### src/rtl/adder_arbiter_pkg.sv
// adder_arbiter_pkg: shared state encoding and default operand width.
// Revision 1.0
`default_nettype none

package adder_arbiter_pkg;

  typedef enum logic [1:0] {
    IDLE = 2'b00,
    EXEC = 2'b01,
    DONE = 2'b10
  } state_e;

  localparam int DEFAULT_WIDTH = 4;

endpackage

`default_nettype wire

### src/rtl/adder_arbiter_ripple.sv
// full_adder / ripple_adder_n: purely combinational WIDTH-stage ripple-carry chain.
// Revision 1.0
`default_nettype none

module full_adder (
  input  logic a,
  input  logic b,
  input  logic c_in,
  output logic sum,
  output logic c_out
);

  logic w_p;

  assign w_p   = a ^ b;
  assign sum   = w_p ^ c_in;
  assign c_out = (a & b) | (c_in & w_p);

endmodule

module ripple_adder_n
  import adder_arbiter_pkg::*;
#(
  parameter int WIDTH = DEFAULT_WIDTH
) (
  input  logic [WIDTH-1:0] a,
  input  logic [WIDTH-1:0] b,
  input  logic             c_in,
  output logic [WIDTH-1:0] sum,
  output logic             c_out
);

  logic [WIDTH:0] w_carry;

  assign w_carry[0] = c_in;

  generate
    for (genvar i = 0; i < WIDTH; i++) begin : g_stage
      full_adder u_fa (
        .a     (a[i]),
        .b     (b[i]),
        .c_in  (w_carry[i]),
        .sum   (sum[i]),
        .c_out (w_carry[i+1])
      );
    end
  endgenerate

  assign c_out = w_carry[WIDTH];

endmodule

`default_nettype wire

### src/rtl/adder_arbiter.sv
// adder_arbiter: round-robin sharing of one ripple adder between two requesters.
// Revision 1.0
`default_nettype none

module adder_arbiter
  import adder_arbiter_pkg::*;
#(
  parameter int WIDTH = DEFAULT_WIDTH
) (
  input  logic             clock,
  input  logic             resetn,
  input  logic             req0,
  input  logic             req1,
  input  logic [WIDTH-1:0] a0,
  input  logic [WIDTH-1:0] b0,
  input  logic [WIDTH-1:0] a1,
  input  logic [WIDTH-1:0] b1,
  input  logic             cin0,
  input  logic             cin1,
  output logic             gnt0,
  output logic             gnt1,
  output logic             done0,
  output logic             done1,
  output logic [WIDTH-1:0] sum,
  output logic             cout,
  output logic             busy
);

  state_e           r_state;
  state_e           w_state_nxt;
  logic             r_prio;
  logic             r_owner;
  logic [WIDTH-1:0] r_op_a;
  logic [WIDTH-1:0] r_op_b;
  logic             r_op_cin;
  logic [WIDTH-1:0] r_sum;
  logic             r_cout;
  logic [1:0]       r_gnt;
  logic [1:0]       r_done;
  logic             r_busy;

  logic             w_sel;
  logic             w_load_ops;
  logic             w_capture;
  logic             w_prio_nxt;
  logic             w_owner_nxt;
  logic [1:0]       w_gnt_nxt;
  logic [1:0]       w_done_nxt;
  logic [WIDTH-1:0] w_sel_a;
  logic [WIDTH-1:0] w_sel_b;
  logic             w_sel_cin;
  logic [WIDTH-1:0] w_add_sum;
  logic             w_add_cout;

  // Contention goes to the priority pointer; a lone request wins outright.
  assign w_sel     = (req0 & req1) ? r_prio : req1;
  assign w_sel_a   = w_sel ? a1 : a0;
  assign w_sel_b   = w_sel ? b1 : b0;
  assign w_sel_cin = w_sel ? cin1 : cin0;

  ripple_adder_n #(
    .WIDTH (WIDTH)
  ) u_adder (
    .a     (r_op_a),
    .b     (r_op_b),
    .c_in  (r_op_cin),
    .sum   (w_add_sum),
    .c_out (w_add_cout)
  );

  always_comb begin
    w_state_nxt = r_state;
    w_gnt_nxt   = r_gnt;
    w_done_nxt  = 2'b00;
    w_prio_nxt  = r_prio;
    w_owner_nxt = r_owner;
    w_load_ops  = 1'b0;
    w_capture   = 1'b0;
    case (r_state)
      IDLE: begin
        if (req0 | req1) begin
          w_state_nxt = EXEC;
          w_owner_nxt = w_sel;
          w_load_ops  = 1'b1;
          w_gnt_nxt   = w_sel ? 2'b10 : 2'b01;
        end
      end
      EXEC: begin
        w_state_nxt = DONE;
        w_capture   = 1'b1;
        w_done_nxt  = r_owner ? 2'b10 : 2'b01;
      end
      DONE: begin
        w_state_nxt = IDLE;
        w_gnt_nxt   = 2'b00;
        w_prio_nxt  = ~r_owner;
      end
      default: begin
        w_state_nxt = IDLE;
        w_gnt_nxt   = 2'b00;
      end
    endcase
  end

  always_ff @(posedge clock or negedge resetn) begin
    if (!resetn) begin
      r_state  <= IDLE;
      r_prio   <= 1'b0;
      r_owner  <= 1'b0;
      r_op_a   <= '0;
      r_op_b   <= '0;
      r_op_cin <= 1'b0;
      r_sum    <= '0;
      r_cout   <= 1'b0;
      r_gnt    <= 2'b00;
      r_done   <= 2'b00;
      r_busy   <= 1'b0;
    end else begin
      r_state <= w_state_nxt;
      r_prio  <= w_prio_nxt;
      r_owner <= w_owner_nxt;
      r_gnt   <= w_gnt_nxt;
      r_done  <= w_done_nxt;
      r_busy  <= (w_state_nxt != IDLE);
      if (w_load_ops) begin
        r_op_a   <= w_sel_a;
        r_op_b   <= w_sel_b;
        r_op_cin <= w_sel_cin;
      end
      if (w_capture) begin
        r_sum  <= w_add_sum;
        r_cout <= w_add_cout;
      end
    end
  end

  assign gnt0  = r_gnt[0];
  assign gnt1  = r_gnt[1];
  assign done0 = r_done[0];
  assign done1 = r_done[1];
  assign sum   = r_sum;
  assign cout  = r_cout;
  assign busy  = r_busy;

endmodule

`default_nettype wire

### config.mk
export PLATFORM = asap7
export DESIGN_NAME = adder_arbiter
export DESIGN_NICKNAME = d
export VERILOG_FILES = /design/src/rtl/adder_arbiter_pkg.sv /design/src/rtl/adder_arbiter_ripple.sv /design/src/rtl/adder_arbiter.sv
export SDC_FILE = /design/constraint.sdc
export NUM_CORES = 1
export LEC_CHECK = 0
export ABC_CLOCK_PERIOD_IN_PS = 385
export BUFFER_PORTS_ARGS = -buffer_cell BUFx2_ASAP7_75t_R
export CAP_MARGIN = 20
export CORE_ASPECT_RATIO = 0.75
export CORE_MARGIN = 1
export CORE_UTILIZATION = 52
export CORNER = TC
export DETAILED_ROUTE_END_ITERATION = 16
export PLACE_DENSITY = 0.85
export SLEW_MARGIN = 20
export SYNTH_ARGS = -nofsm -noshare
export SYNTH_HDL_FRONTEND = slang
export SYNTH_SLANG_ARGS = --single-unit
export TNS_END_PERCENT = 100
### constraint.sdc
# times in ps, capacitances in fF
create_clock -name clock -period 385 [get_ports clock]
set_input_delay 19.25 -clock clock [delete_from_list [all_inputs] [get_ports clock]]
set_output_delay 19.25 -clock clock [all_outputs]
set_load 1 [all_outputs]
==> Word-level counts from Yosys, hierarchy flattened <==
Index checks and enable logic that the tools add are counted.
{ "totals": {"ff_bits": 23, "latchBits": 0, "mem_bits_rw": 0, "mem_bits_ro": 0, "inputBits": 22, "output_inout_bits": 10, "wordCells": 56, "memories": 0} }
{ "classes": {"addsub": 0, "multipliers": 0, "div_mod_pow": 0, "order_cmp": 0, "n_eq_ne": 3, "shift": 0, "n_mux": 14, "bitwise_logic": 24, "reduce_logical": 4} }
{ "op_table": {"columns": ["cell", "n"], "rows": [
  ["2-bit 2-to-1 mux", 5],
  ["1-bit AND", 9],
  ["4-bit 2-to-1 mux", 2],
  ["2-bit case mux with 2 select lines", 2],
  ["1-bit XOR", 8],
  ["1-bit 2-to-1 mux", 5],
  ["1-bit bitwise OR", 5],
  ["2-bit AND reduction", 2],
  ["2-bit by 1-bit equality test with 1-bit output, second input constant", 1],
  ["2-bit equality test, second input constant", 1],
  ["2-bit zero test", 1],
  ["2-bit != test, second input constant", 1],
  ["1-bit inverter", 2],
  ["2-bit nonzero test", 1]
]} }

==> Longest topological paths before layout <==
Gate-level depths: netlist of run 1.
{ "logic_depth": {"depth_word": 9, "mapped_depth": 10, "depth_no_buf": 10} }

==> Cells and area by module <==
A second synthesis of run 1 with hierarchy kept.
{ "hier_totals": {"cells_unflattened": 103, "area_unflattened_um2": 15.994} }
{ "modules_own_cells": {"columns": ["module", "n_inst", "cells_per_inst", "area_each_um2", "seq_area_each_um2"], "rows": [
  ["adder_arbiter", 1, 91, 14.595, 8.719],
  ["full_adder", 4, 3, 0.350, 0.000]
]} }

==> Least setup slack after synthesis of run 1 <==
No wires, ideal clock.
{ "synth_timing": {"kind": "flip-flop to flip-flop", "start": "register r_op_a[0]", "end": "register r_sum[3], in the netlist sum[3]", "setup_time_ps": 27.4, "arrival_ps": 257.3, "required_time_ps": 357.6, "path_slack_ps": 100.3, "stages_incl_launch_ff": 11, "path_buffers": 0, "period_less_slack_ps": 284.7, "path_cell_list": "DFFASRHQNx1 INVx1 FAx1 INVx1 FAx1 INVx1 FAx1 INVx1 FAx1 AND3x1 AOI21x1"} }
{ "synth_via": {"elab_chain_cells": 8, "word_cells_on_any_way": 9, "cone_classes": "bitwise (9)"} }
{ "synth_lines": {"columns": ["item", "line", "source"], "rows": [
  ["from (decl)", "adder_arbiter.sv:33", "logic [WIDTH-1:0] r_op_a;"],
  ["from (signal assigned)", "adder_arbiter.sv:126", "r_op_a <= w_sel_a;"],
  ["1-bit XOR", "adder_arbiter_ripple.sv:15", "assign w_p = a ^ b;"],
  ["1-bit AND", "adder_arbiter_ripple.sv:17", "assign c_out = (a & b) | (c_in & w_p);"],
  ["1-bit bitwise OR *", "adder_arbiter_ripple.sv:17", null],
  ["1-bit AND *", "adder_arbiter_ripple.sv:17", null],
  ["1-bit bitwise OR *", "adder_arbiter_ripple.sv:17", null],
  ["1-bit AND *", "adder_arbiter_ripple.sv:17", null],
  ["1-bit bitwise OR *", "adder_arbiter_ripple.sv:17", null],
  ["1-bit XOR *", "adder_arbiter_ripple.sv:16", "assign sum = w_p ^ c_in;"],
  ["to (signal assigned)", "adder_arbiter.sv:131", "r_sum <= w_add_sum;"],
  ["to (decl)", "adder_arbiter.sv:36", "logic [WIDTH-1:0] r_sum;"]
]} }
Mark *: on every way between the ends. The rest lies on a longest branch, timed or not.
A chain may end at the register's enable or synchronous reset.

==> Worst setup path in the final report of run 1 <==
{ "layout_timing": {"start": "register r_op_b[0]", "end": "register r_sum[3], in the netlist sum[3]"} }
{ "layout_via": {"elab_chain_cells": 8, "word_cells_on_any_way": 9, "cone_classes": "bitwise (9)"} }
{ "layout_lines": {"columns": ["item", "line", "source"], "rows": [
  ["from (decl)", "adder_arbiter.sv:34", "logic [WIDTH-1:0] r_op_b;"],
  ["from (signal assigned)", "adder_arbiter.sv:127", "r_op_b <= w_sel_b;"],
  ["1-bit XOR", "adder_arbiter_ripple.sv:15", null],
  ["1-bit AND", "adder_arbiter_ripple.sv:17", null],
  ["1-bit bitwise OR *", "adder_arbiter_ripple.sv:17", null],
  ["1-bit AND *", "adder_arbiter_ripple.sv:17", null],
  ["1-bit bitwise OR *", "adder_arbiter_ripple.sv:17", null],
  ["1-bit AND *", "adder_arbiter_ripple.sv:17", null],
  ["1-bit bitwise OR *", "adder_arbiter_ripple.sv:17", null],
  ["1-bit XOR *", "adder_arbiter_ripple.sv:16", null]
]} }
Marked as above.

==> impl_metrics.json, run 1 <==
{
  "firstDrtPassIters": 3,
  "worstReg2RegStart": "r_op_b[0]$_DFFE_PN0P_",
  "drtIter0Drc": 10,
  "ir_drop_mv": 3.842,
  "cts_tree": "built",
  "async_reset_ff_share_pct": 100.0,
  "worst_path_largest_cell_delay_ps": 62,
  "yosysUniqueCellTypes": 18,
  "finClkSkew_ps": 3.937,
  "routed_wl_um": 261,
  "finalMaxSlewViolations": 0,
  "worstPathCellList": "INVx1, FAx1, INVx1, FAx1, INVx1, FAx1, INVx1, FAx1, AND3x1, AOI21x1",
  "ys.flop_type": "DFFASRHQNx1",
  "critPathLaunch": "r_op_b[0]$_DFFE_PN0P_",
  "rr_worst_depth": 10,
  "cp_max_fo": 2,
  "synthCells": 98,
  "dr_wl_m4_um": 42,
  "slowest_stage": "DFFASRHQNx1",
  "seq_area_frac_synth_pct": 55.58,
  "routedWlPerCell_um": 1.279,
  "reg2reg_slack_ps": 91,
  "postLayoutCoreUtil_pct": 73.78,
  "ctsResizeCount": 0,
  "syn_area_sq_um": 15.69,
  "fillers": 142,
  "clkLatencyLatePin_ps": 47,
  "p_leak_nw": 12.34,
  "die_h_um": 6.757,
  "tns_ps": 0,
  "initial_utilization_pct": 54.56,
  "switchingPower_mw": 0.1346,
  "intPower_mw": 0.2332,
  "clock_tree.buffer_depth": 2,
  "gp_congestion": 0.4887,
  "drive_gt1_share_pct": 41.76,
  "top_layer": "M5",
  "clockPowerShare_pct": 8.2,
  "cap_violations": 0,
  "cts_root_buffer": "BUFx2",
  "dp_hpwl_um": 203.2,
  "seq_power_share_pct": 39.1,
  "maxSlewHeadroom_pct": 68.66,
  "core_sq_um": 28.75,
  "max_slew.worst_pin.slew_ps": 100.3,
  "n_antenna_cell": 0,
  "fin_crit_sh_pct": 76.38,
  "pwr-share-comb_pct": 52.7,
  "criticalPathCategory": "reg -> reg",
  "vias": 1092,
  "critPathTopFamily": "adder cells",
  "boundaryPins": 32,
  "area_growth_pct": 35.22,
  "clk_pin_slew_worst_paths_ps": 36,
  "status": "completed",
  "timing.hold.ws_ps": 8.427,
  "wl_m2_um": 77,
  "grt_max_degree": 24,
  "hold_viol": 0,
  "ant_nets": 0,
  "endpoint": "sum[3]$_DFFE_PN0P_",
  "drcViolationCount": 0,
  "powerDensity_nw_per_um2": 17340,
  "final_common_cell": "BUFx2",
  "arrival_ps": 322,
  "synth_seq_cells": 23,
  "vias_per_cell": 5.353,
  "worstSetupEndpointType": "flip-flop",
  "min_path_type": "in -> async",
  "period_needed_ps": 294.1,
  "required_ps": 413,
  "cts_setup_buffers": 0,
  "row_count": 17,
  "place_inst": 180,
  "most-common-layout-cells": "BUFx2, INVx1, DFFASRHQNx1, TIEHIx1, AO222x2",
  "grt_pass1_wl_um": 447,
  "finalSetupViolCount": 0,
  "grt_pass1_vias": 1084,
  "finalPower_mw": 0.3679,
  "grt.total_usage_pct": 6.509,
  "overflow": 0,
  "htreeDepth": 1,
  "cp_num_buf_inv": 4,
  "critPathLaunchType": "flip-flop",
  "die_w_um": 8.342,
  "avgSynthCellArea_sq_um": 0.1601,
  "ys_warn_count": 1,
  "reg2reg_to": "sum[3]$_DFFE_PN0P_",
  "dieArea_sq_um": 56.37,
  "fmax_ghz": 3.400,
  "fin_cells": 204,
  "routed-wl-m3_um": 128,
  "swShare_pct": 36.60,
  "clkSinkCount": 23,
  "port_buffers": 31,
  "crit_cells": 10,
  "grt_setup_unrepaired": "false",
  "fin_nets": 197,
  "numCtsBuffers": 3
}
final cells by class:
cell class | count | area, sq um | share of cell area, %
multi-input combinational | 42 | 5.307 | 25.02
timing repair buffer | 51 | 3.718 | 17.53
tie | 23 | 1.006 | 4.742
clock buffer | 4 | 0.2916 | 1.375
inverter | 27 | 1.181 | 5.567
sequential | 23 | 8.719 | 41.10
tap | 34 | 0.9914 | 4.674
cell families (layout without fill, tap and decap cells):
logic type                 after synthesis  in the layout  share of synthesized area, %
and+or+nand+nor                         16             16                         9.294
AOI/OAI and AO/OA                       22             22                         19.33
buffers and inverters                   32             82                         10.32
DFF                                     23             23                         55.58
other                                    1             23                        0.2788
adders and majority gates                4              4                         5.204
power groups by stage:
stage	Clock [mW]	Sequential [mW]	Combinational [mW]
CTS	0.0306	0.144	0.195
floorplan	0	0.140	0.152
finish	0.0303	0.144	0.194
global route	0.0328	0.146	0.205
detailed placement	0	0.147	0.174
global placement	0	0.146	0.171
worst min-delay path by stage:
| stage | from | endpoint | slack [ps] | cells past startpoint |
|---|---|---|---|---|
| after floorplan | resetn | busy$_DFF_PN0_ | -2 | 0 |
| after global routing | a1[1] | r_op_a[1]$_DFFE_PN0P_ | 7 | 3 |
| after CTS | resetn | r_state[0]$_DFF_PN0_ | 10 | 3 |
| final | resetn | r_state[0]$_DFF_PN0_ | 8 | 3 |
| after global placement | resetn | r_state[0]$_DFF_PN0_ | 37 | 1 |
| after detailed placement | resetn | r_state[0]$_DFF_PN0_ | 37 | 1 |
flip-flops by register name (all words and copies together) (netlist names):
name and flops:
r_op_cin 1, r_op_a 4, cout 1, sum 4, r_owner 1, r_prio 1, busy 1, r_done 2
r_state 2, r_gnt 2, r_op_b 4
layer usage:
metal	vias up	GRT usage [%]
M1	435	-
M5	0	2.718
M6	0	0
M3	80	13.50
M7	-	0
M4	15	3.515
M2	562	12.36
cell usage after synthesis (2+ instances only):
cell,count,share of area (%)
AND2x2,2,1.1
AND3x1,8,4.5
AO222x2,9,10
AOI21x1,5,3.7
BUFx2,4,1.9
DFFASRHQNx1,23,56
FAx1,4,5.2
INVx1,27,7.5
NAND2x1,4,2.2
OA211x2,2,1.5
OA21x2,2,1.3
OAI21x1,2,1.5
worst min-delay path, stage by stage:
cell and delay (ps):
BUFx2 13, BUFx2 15, BUFx2 48
through the flow:
step	instance area, sq um	setup slack (ps)
after floorplan	16.65	100.3
final	21.21	90.92
after CTS	21.21	88.70
after detailed placement	19.46	89.59
after global routing	21.21	73.09
after global placement	19.46	94.46
what timing repair did:
action	in CTS	in global routing
setup endpoints to repair	0	0
hold endpoints to repair	32	0
hold buffers	20	0
(Power assumes the default switching activity.)
==> run 2: changes to the inputs <==
--- a/config.mk
+++ b/config.mk
@@ -5,15 +5,16 @@
 export SDC_FILE = /design/constraint.sdc
 export NUM_CORES = 1
 export LEC_CHECK = 0
-export ABC_CLOCK_PERIOD_IN_PS = 385
+export ABC_AREA = 1
+export ABC_CLOCK_PERIOD_IN_PS = 270
 export BUFFER_PORTS_ARGS = -buffer_cell BUFx2_ASAP7_75t_R
 export CAP_MARGIN = 20
 export CORE_ASPECT_RATIO = 0.75
 export CORE_MARGIN = 1
-export CORE_UTILIZATION = 52
+export CORE_UTILIZATION = 50
 export CORNER = TC
 export DETAILED_ROUTE_END_ITERATION = 16
-export PLACE_DENSITY = 0.85
+export PLACE_DENSITY = 0.83
 export SLEW_MARGIN = 20
 export SYNTH_ARGS = -nofsm -noshare
 export SYNTH_HDL_FRONTEND = slang
==> constraint.sdc (replaced) <==
# times in ps, capacitances in fF
create_clock -name clock -period 270 [get_ports clock]
set_input_delay 13.5 -clock clock [delete_from_list [all_inputs] [get_ports clock]]
set_output_delay 13.5 -clock clock [all_outputs]
set_load 1 [all_outputs]
==> run 2 against run 1 <==
Compared with the run above: critical path depth did not move; global-route usage grew 0.055 points; highest routed layer unchanged; synthesized area is 31% higher; critical endpoint unchanged; the flow now finishes with violations (negative hold slack, negative setup slack); largest cell class is now multi-input combinational cells.
==> impl_metrics.json, run 2 <==
{
  "seq_area_frac_synth_pct": 42.38,
  "clockPowerShare_pct": 10.3,
  "fmax_ghz": 3.401,
  "numCtsBuffers": 3,
  "finalSetupViolCount": 1,
  "vias_per_cell": 5.311,
  "routed-wl-m3_um": 162,
  "worst_slack_ps": -24.01,
  "syn_area_sq_um": 20.57,
  "postLayoutCoreUtil_pct": 67.24,
  "cap_violations": 0,
  "drive_gt1_share_pct": 32.17,
  "swShare_pct": 42.38,
  "drcViolationCount": 0,
  "gp_congestion": 0.4765,
  "synth_seq_cells": 23,
  "routedWlPerCell_um": 1.278,
  "synth.top_cell.area_share_pct": 42.38,
  "firstDrtPassIters": 3,
  "cts_tree": "built",
  "tns_ps": -24.01,
  "clk_pin_slew_worst_paths_ps": 43,
  "grt_setup_unrepaired": "true",
  "timing.hold.ws_ps": -0.5735,
  "grt_max_degree": 24,
  "fin_cells": 270,
  "criticalPathCategory": "reg -> reg",
  "pwr-share-comb_pct": 56.6,
  "grt_pass1_vias": 1377,
  "cp_max_fo": 2,
  "maxSlewHeadroom_pct": 68.27,
  "worstSetupEndpointType": "flip-flop",
  "ys_warn_count": 1,
  "async_reset_ff_share_pct": 100.0,
  "synthCells": 151,
  "ys_top_cells_by_area": "DFFASRHQNx1, INVx1, NAND2x1",
  "area_growth_pct": 29.63,
  "htreeDepth": 1,
  "row_count": 20,
  "seq_power_share_pct": 33.2,
  "dp_hpwl_um": 258.9,
  "dieArea_sq_um": 71.06,
  "most-common-layout-cells": "BUFx2, INVx1, DFFASRHQNx1, TIEHIx1, NAND2x1",
  "required_ps": 306,
  "final_common_cell": "BUFx2",
  "finClkSkew_ps": 5.260,
  "post_dp_cell_area_sq_um": 24.70,
  "initial_utilization_pct": 51.87,
  "die_w_um": 9.406,
  "yosysUniqueCellTypes": 21,
  "ir_drop_mv": 7.045,
  "core_sq_um": 39.66,
  "hold_viol": 8,
  "n_antenna_cell": 0,
  "routed_wl_um": 345,
  "drtIter0Drc": 33,
  "cts_root_buffer": "BUFx2",
  "clock_tree.buffer_depth": 2,
  "powerDensity_nw_per_um2": 21190,
  "min_path_type": "in -> async",
  "synth_commonest_cells": "INVx1, DFFASRHQNx1, NAND2x1, OAI21x1",
  "status": "finished, violations left",
  "avgSynthCellArea_sq_um": 0.1362,
  "overflow": 0,
  "violations": "negative hold slack, negative setup slack",
  "die_h_um": 7.555,
  "port_buffers": 31,
  "ant_nets": 0,
  "ys.flop_type": "DFFASRHQNx1",
  "grt_pass1_wl_um": 603,
  "preCtsSetupSlack_ps": -26.56,
  "finalPower_mw": 0.5651,
  "max_slew.worst_pin.slew_ps": 101.5,
  "period_needed_ps": 294.0,
  "fin_nets": 257,
  "vias": 1434,
  "clkLatencyLatePin_ps": 50,
  "yosys.cell_count.top_type": "INVx1",
  "switchingPower_mw": 0.2395,
  "p_leak_nw": 15.83,
  "arrival_ps": 330,
  "boundaryPins": 32,
  "final_cell_area_sq_um": 26.67,
  "yosys.area.top_type": "DFFASRHQNx1",
  "grt.total_usage_pct": 6.564,
  "critPathLaunchType": "flip-flop",
  "clkSinkCount": 23,
  "finalMaxSlewViolations": 0,
  "fin_crit_sh_pct": 108.9,
  "wl_m2_um": 132,
  "dr_wl_m4_um": 37,
  "intPower_mw": 0.3256,
  "place_inst": 245
}
[run 2: cells by family after synthesis]
family | share of synthesized area (%)
other | 0.2126
AOI/OAI and AO/OA | 22.75
and+or+nand+nor | 16.58
adders and majority gates | 3.969
DFF | 42.38
buffers and inverters | 14.10
[run 2: critical path, stage by stage, from the launching register on]
cell and delay, ps:
DFFASRHQNx1 65, INVx2 13, FAx1 25, INVx1 17, FAx1 23, INVx1 17, FAx1 23, INVx1 17
FAx1 48, NOR2x1 16, AO21x1 17
[run 2: cell type report]
| class | instances | area (sq um) |
|---|---|---|
| tap | 40 | 1.166 |
| inverter | 46 | 2.114 |
| sequential | 23 | 8.719 |
| fill | 225 | 12.99 |
| timing repair buffer | 58 | 4.330 |
| multi-input combinational | 76 | 8.908 |
| tie | 23 | 1.006 |
| clock buffer | 4 | 0.4228 |
[run 2: final timing paths]
check	start	endpoint	slack, ps	depth (start not counted)
worst max-delay path	r_op_a[0]$_DFFE_PN0P_	sum[3]$_DFFE_PN0P_	-24	10
worst min-delay path	resetn	r_op_b[3]$_DFFE_PN0P_	-0.6	3
worst max register to register	r_op_a[0]$_DFFE_PN0P_	sum[3]$_DFFE_PN0P_	-24	10
worst min register to register	r_gnt[0]$_DFFE_PN0P_	r_gnt[0]$_DFFE_PN0P_	54	1
max in group asynchronous	resetn	r_op_a[3]$_DFFE_PN0P_	239	3
min in group clock	b1[1]	r_op_b[1]$_DFFE_PN0P_	6	6
[run 2: per-layer routing]
metal | GRT usage [%] | share of wire (%) | vias up
M4 | 2.729 | 11 | 22
M6 | 0 | 0 | 0
M7 | 0 | 0 | -
M2 | 14.66 | 38 | 753
M5 | 2.000 | 3.8 | 0
M1 | - | - | 577
M3 | 12.87 | 47 | 82
[run 2: power groups by stage]
stage	logic [mW]	registers (mW)	clock network, mW
after floorplan	0.255	0.192	0
after global placement	0.302	0.190	0
after detailed placement	0.304	0.192	0
after CTS	0.319	0.188	0.0580
after global routing	0.337	0.190	0.0613
final	0.320	0.187	0.0580
[run 2: what timing repair did]
item	in CTS	in global routing
gates cloned	0	0
pin swaps	1	1
resized for setup	0	0
hold buffers	20	0
hold endpoints to repair	32	0
setup buffers	0	1
endpoints found under the setup margin	2	2
==> run 3: changes to the inputs <==
--- a/config.mk
+++ b/config.mk
@@ -5,16 +5,14 @@
 export SDC_FILE = /design/constraint.sdc
 export NUM_CORES = 1
 export LEC_CHECK = 0
-export ABC_AREA = 1
 export ABC_CLOCK_PERIOD_IN_PS = 270
 export BUFFER_PORTS_ARGS = -buffer_cell BUFx2_ASAP7_75t_R
 export CAP_MARGIN = 20
 export CORE_ASPECT_RATIO = 0.75
-export CORE_MARGIN = 1
-export CORE_UTILIZATION = 50
+export CORE_UTILIZATION = 47
 export CORNER = TC
 export DETAILED_ROUTE_END_ITERATION = 16
-export PLACE_DENSITY = 0.83
+export PLACE_DENSITY = 0.82
 export SLEW_MARGIN = 20
 export SYNTH_ARGS = -nofsm -noshare
 export SYNTH_HDL_FRONTEND = slang
==> run 3 against run 2 <==
Compared with the run above: the flow finishes with violations (negative setup slack); clock-buffer cell count stayed put; hold slack better by 3.2 ps; largest power group unchanged; global-route usage is 0.25 points lower; critical path depth stayed put; via count is 22% lower; first-iteration DRC count is 9.1% lower; non-clock buffer count is 4 lower; clock skew is 2.0 ps lower; critical path type unchanged.
==> impl_metrics.json, run 3 (synthesis gave the netlist of run 1 again) <==
{
  "worstPathCellList": "INVx1, FAx1, INVx1, FAx1, INVx1, FAx1, INVx1, FAx1, AND3x1, AOI21x1",
  "grt.total_usage_pct": 6.312,
  "max_slew.worst_pin.slew_ps": 97.14,
  "cap_violations": 0,
  "final_cell_area_sq_um": 21.55,
  "worst_slack_ps": -27.36,
  "finalMaxSlewViolations": 0,
  "clock_tree.buffer_depth": 2,
  "gp_congestion": 0.4910,
  "required_ps": 299,
  "row_count": 18,
  "routedWlPerCell_um": 1.373,
  "grt_setup_unrepaired": "true",
  "fin_nets": 200,
  "cp_max_fo": 2,
  "drive_gt1_share_pct": 43.35,
  "violations": "negative setup slack",
  "ctsResizeCount": 0,
  "most-common-layout-cells": "BUFx2, INVx1, DFFASRHQNx1, TIEHIx1, AO222x2",
  "cp_num_buf_inv": 4,
  "initial_utilization_pct": 48.60,
  "cts_tree": "built",
  "post_dp_cell_area_sq_um": 19.80,
  "powerDensity_nw_per_um2": 24930,
  "grt_max_degree": 24,
  "p_leak_nw": 12.71,
  "htreeDepth": 1,
  "period_needed_ps": 297.4,
  "finClkSkew_ps": 3.287,
  "final_common_cell": "BUFx2",
  "port_buffers": 31,
  "place_inst": 185,
  "grt_pass1_vias": 1110,
  "clkSinkCount": 23,
  "postLayoutCoreUtil_pct": 66.76,
  "criticalPathCategory": "reg -> reg",
  "hold_viol": 0,
  "preCtsSetupSlack_ps": -30.68,
  "arrival_ps": 327,
  "min_path_type": "in -> async",
  "critPathTopFamily": "adder cells",
  "finalPower_mw": 0.5372,
  "fin_crit_sh_pct": 110.1,
  "clk_pin_slew_worst_paths_ps": 36,
  "drtIter0Drc": 30,
  "timing.hold.ws_ps": 2.624,
  "rr_worst_depth": 10,
  "vias": 1112,
  "crit_cells": 10,
  "slowest_stage": "DFFASRHQNx1",
  "die_w_um": 8.671,
  "ir_drop_mv": 5.548,
  "fmax_ghz": 3.363,
  "status": "finished, violations left",
  "n_antenna_cell": 0,
  "finalSetupViolCount": 2,
  "overflow": 0,
  "ant_nets": 0,
  "cts_root_buffer": "BUFx2",
  "firstDrtPassIters": 4,
  "drcViolationCount": 0,
  "fin_cells": 209,
  "dp_hpwl_um": 211.4,
  "maxSlewHeadroom_pct": 69.64,
  "worstSetupEndpointType": "flip-flop",
  "grt_pass1_wl_um": 486,
  "cts_setup_buffers": 0,
  "die_h_um": 7.003,
  "routed_wl_um": 287,
  "clkLatencyLatePin_ps": 47,
  "numCtsBuffers": 3,
  "fillers": 170,
  "area_growth_pct": 37.36,
  "vias_per_cell": 5.321,
  "worst_path_largest_cell_delay_ps": 60,
  "boundaryPins": 32,
  "tns_ps": -30.03,
  "core_sq_um": 32.28,
  "dieArea_sq_um": 60.72,
  "critPathLaunchType": "flip-flop"
}
## run 3: cell types whose count changed in the layout (fill, tap and decap cells not counted), sizes merged, moves of 4 or more
cell / change
AOI211: -9
AO222: +9
AO21: -5
NOR2: -8
NAND2: -20
OAI21: -9
INV: -19
BUF: -4
AOI21: -4
AND3: +6
## run 3: where the power goes
part           switching (mW)  internal (mW)  leakage, nW
clock network          0.0288         0.0152        0.273
registers              0.0273          0.172         3.98
logic                   0.141          0.153         8.45
## run 3: metal layers
layer  part of all wire [%]  up-vias  wire length (um)  track usage [%]
M4                       13       15                38            3.142
M1                        -      441                 -                -
M3                       52       75               148            13.40
M5                      3.1        0                 9            1.866
M6                        0        0                 0                0
M2                       31      581                90            12.45
M7                        0        -                 0                0
## run 3: worst min-delay path: stages
cell and delay [ps]:
BUFx2 13, BUFx2 16, BUFx2 48
## run 3: layout make-up
type                       instances  area (sq um)  share of cell area [%]
clock buffer                       4        0.2916                   1.353
inverter                          27         1.196                   5.548
timing repair buffer              54         3.980                   18.47
tie                               23         1.006                   4.668
sequential                        23         8.719                   40.46
multi-input combinational         42         5.307                   24.63
tap                               36         1.050                   4.871
## run 3: path summary, 6_finish.rpt
check / from / to / slack (ps)
setup / recovery: r_op_cin$_DFFE_PN0P_ / sum[3]$_DFFE_PN0P_ / -27
hold / removal: resetn / r_gnt[1]$_DFFE_PN0P_ / 3
setup reg to reg: r_op_cin$_DFFE_PN0P_ / sum[3]$_DFFE_PN0P_ / -27
hold reg to reg: sum[0]$_DFFE_PN0P_ / sum[0]$_DFFE_PN0P_ / 55
max in group asynchronous: resetn / r_prio$_DFFE_PN0P_ / 240
min in group clock: a1[1] / r_op_a[1]$_DFFE_PN0P_ / 3
## run 3: repair_timing
action,CTS,global route
pin swaps,2,1
hold buffers,20,0
endpoints found under the hold margin,32,0
endpoints found under the setup margin,2,3
gates cloned,0,0
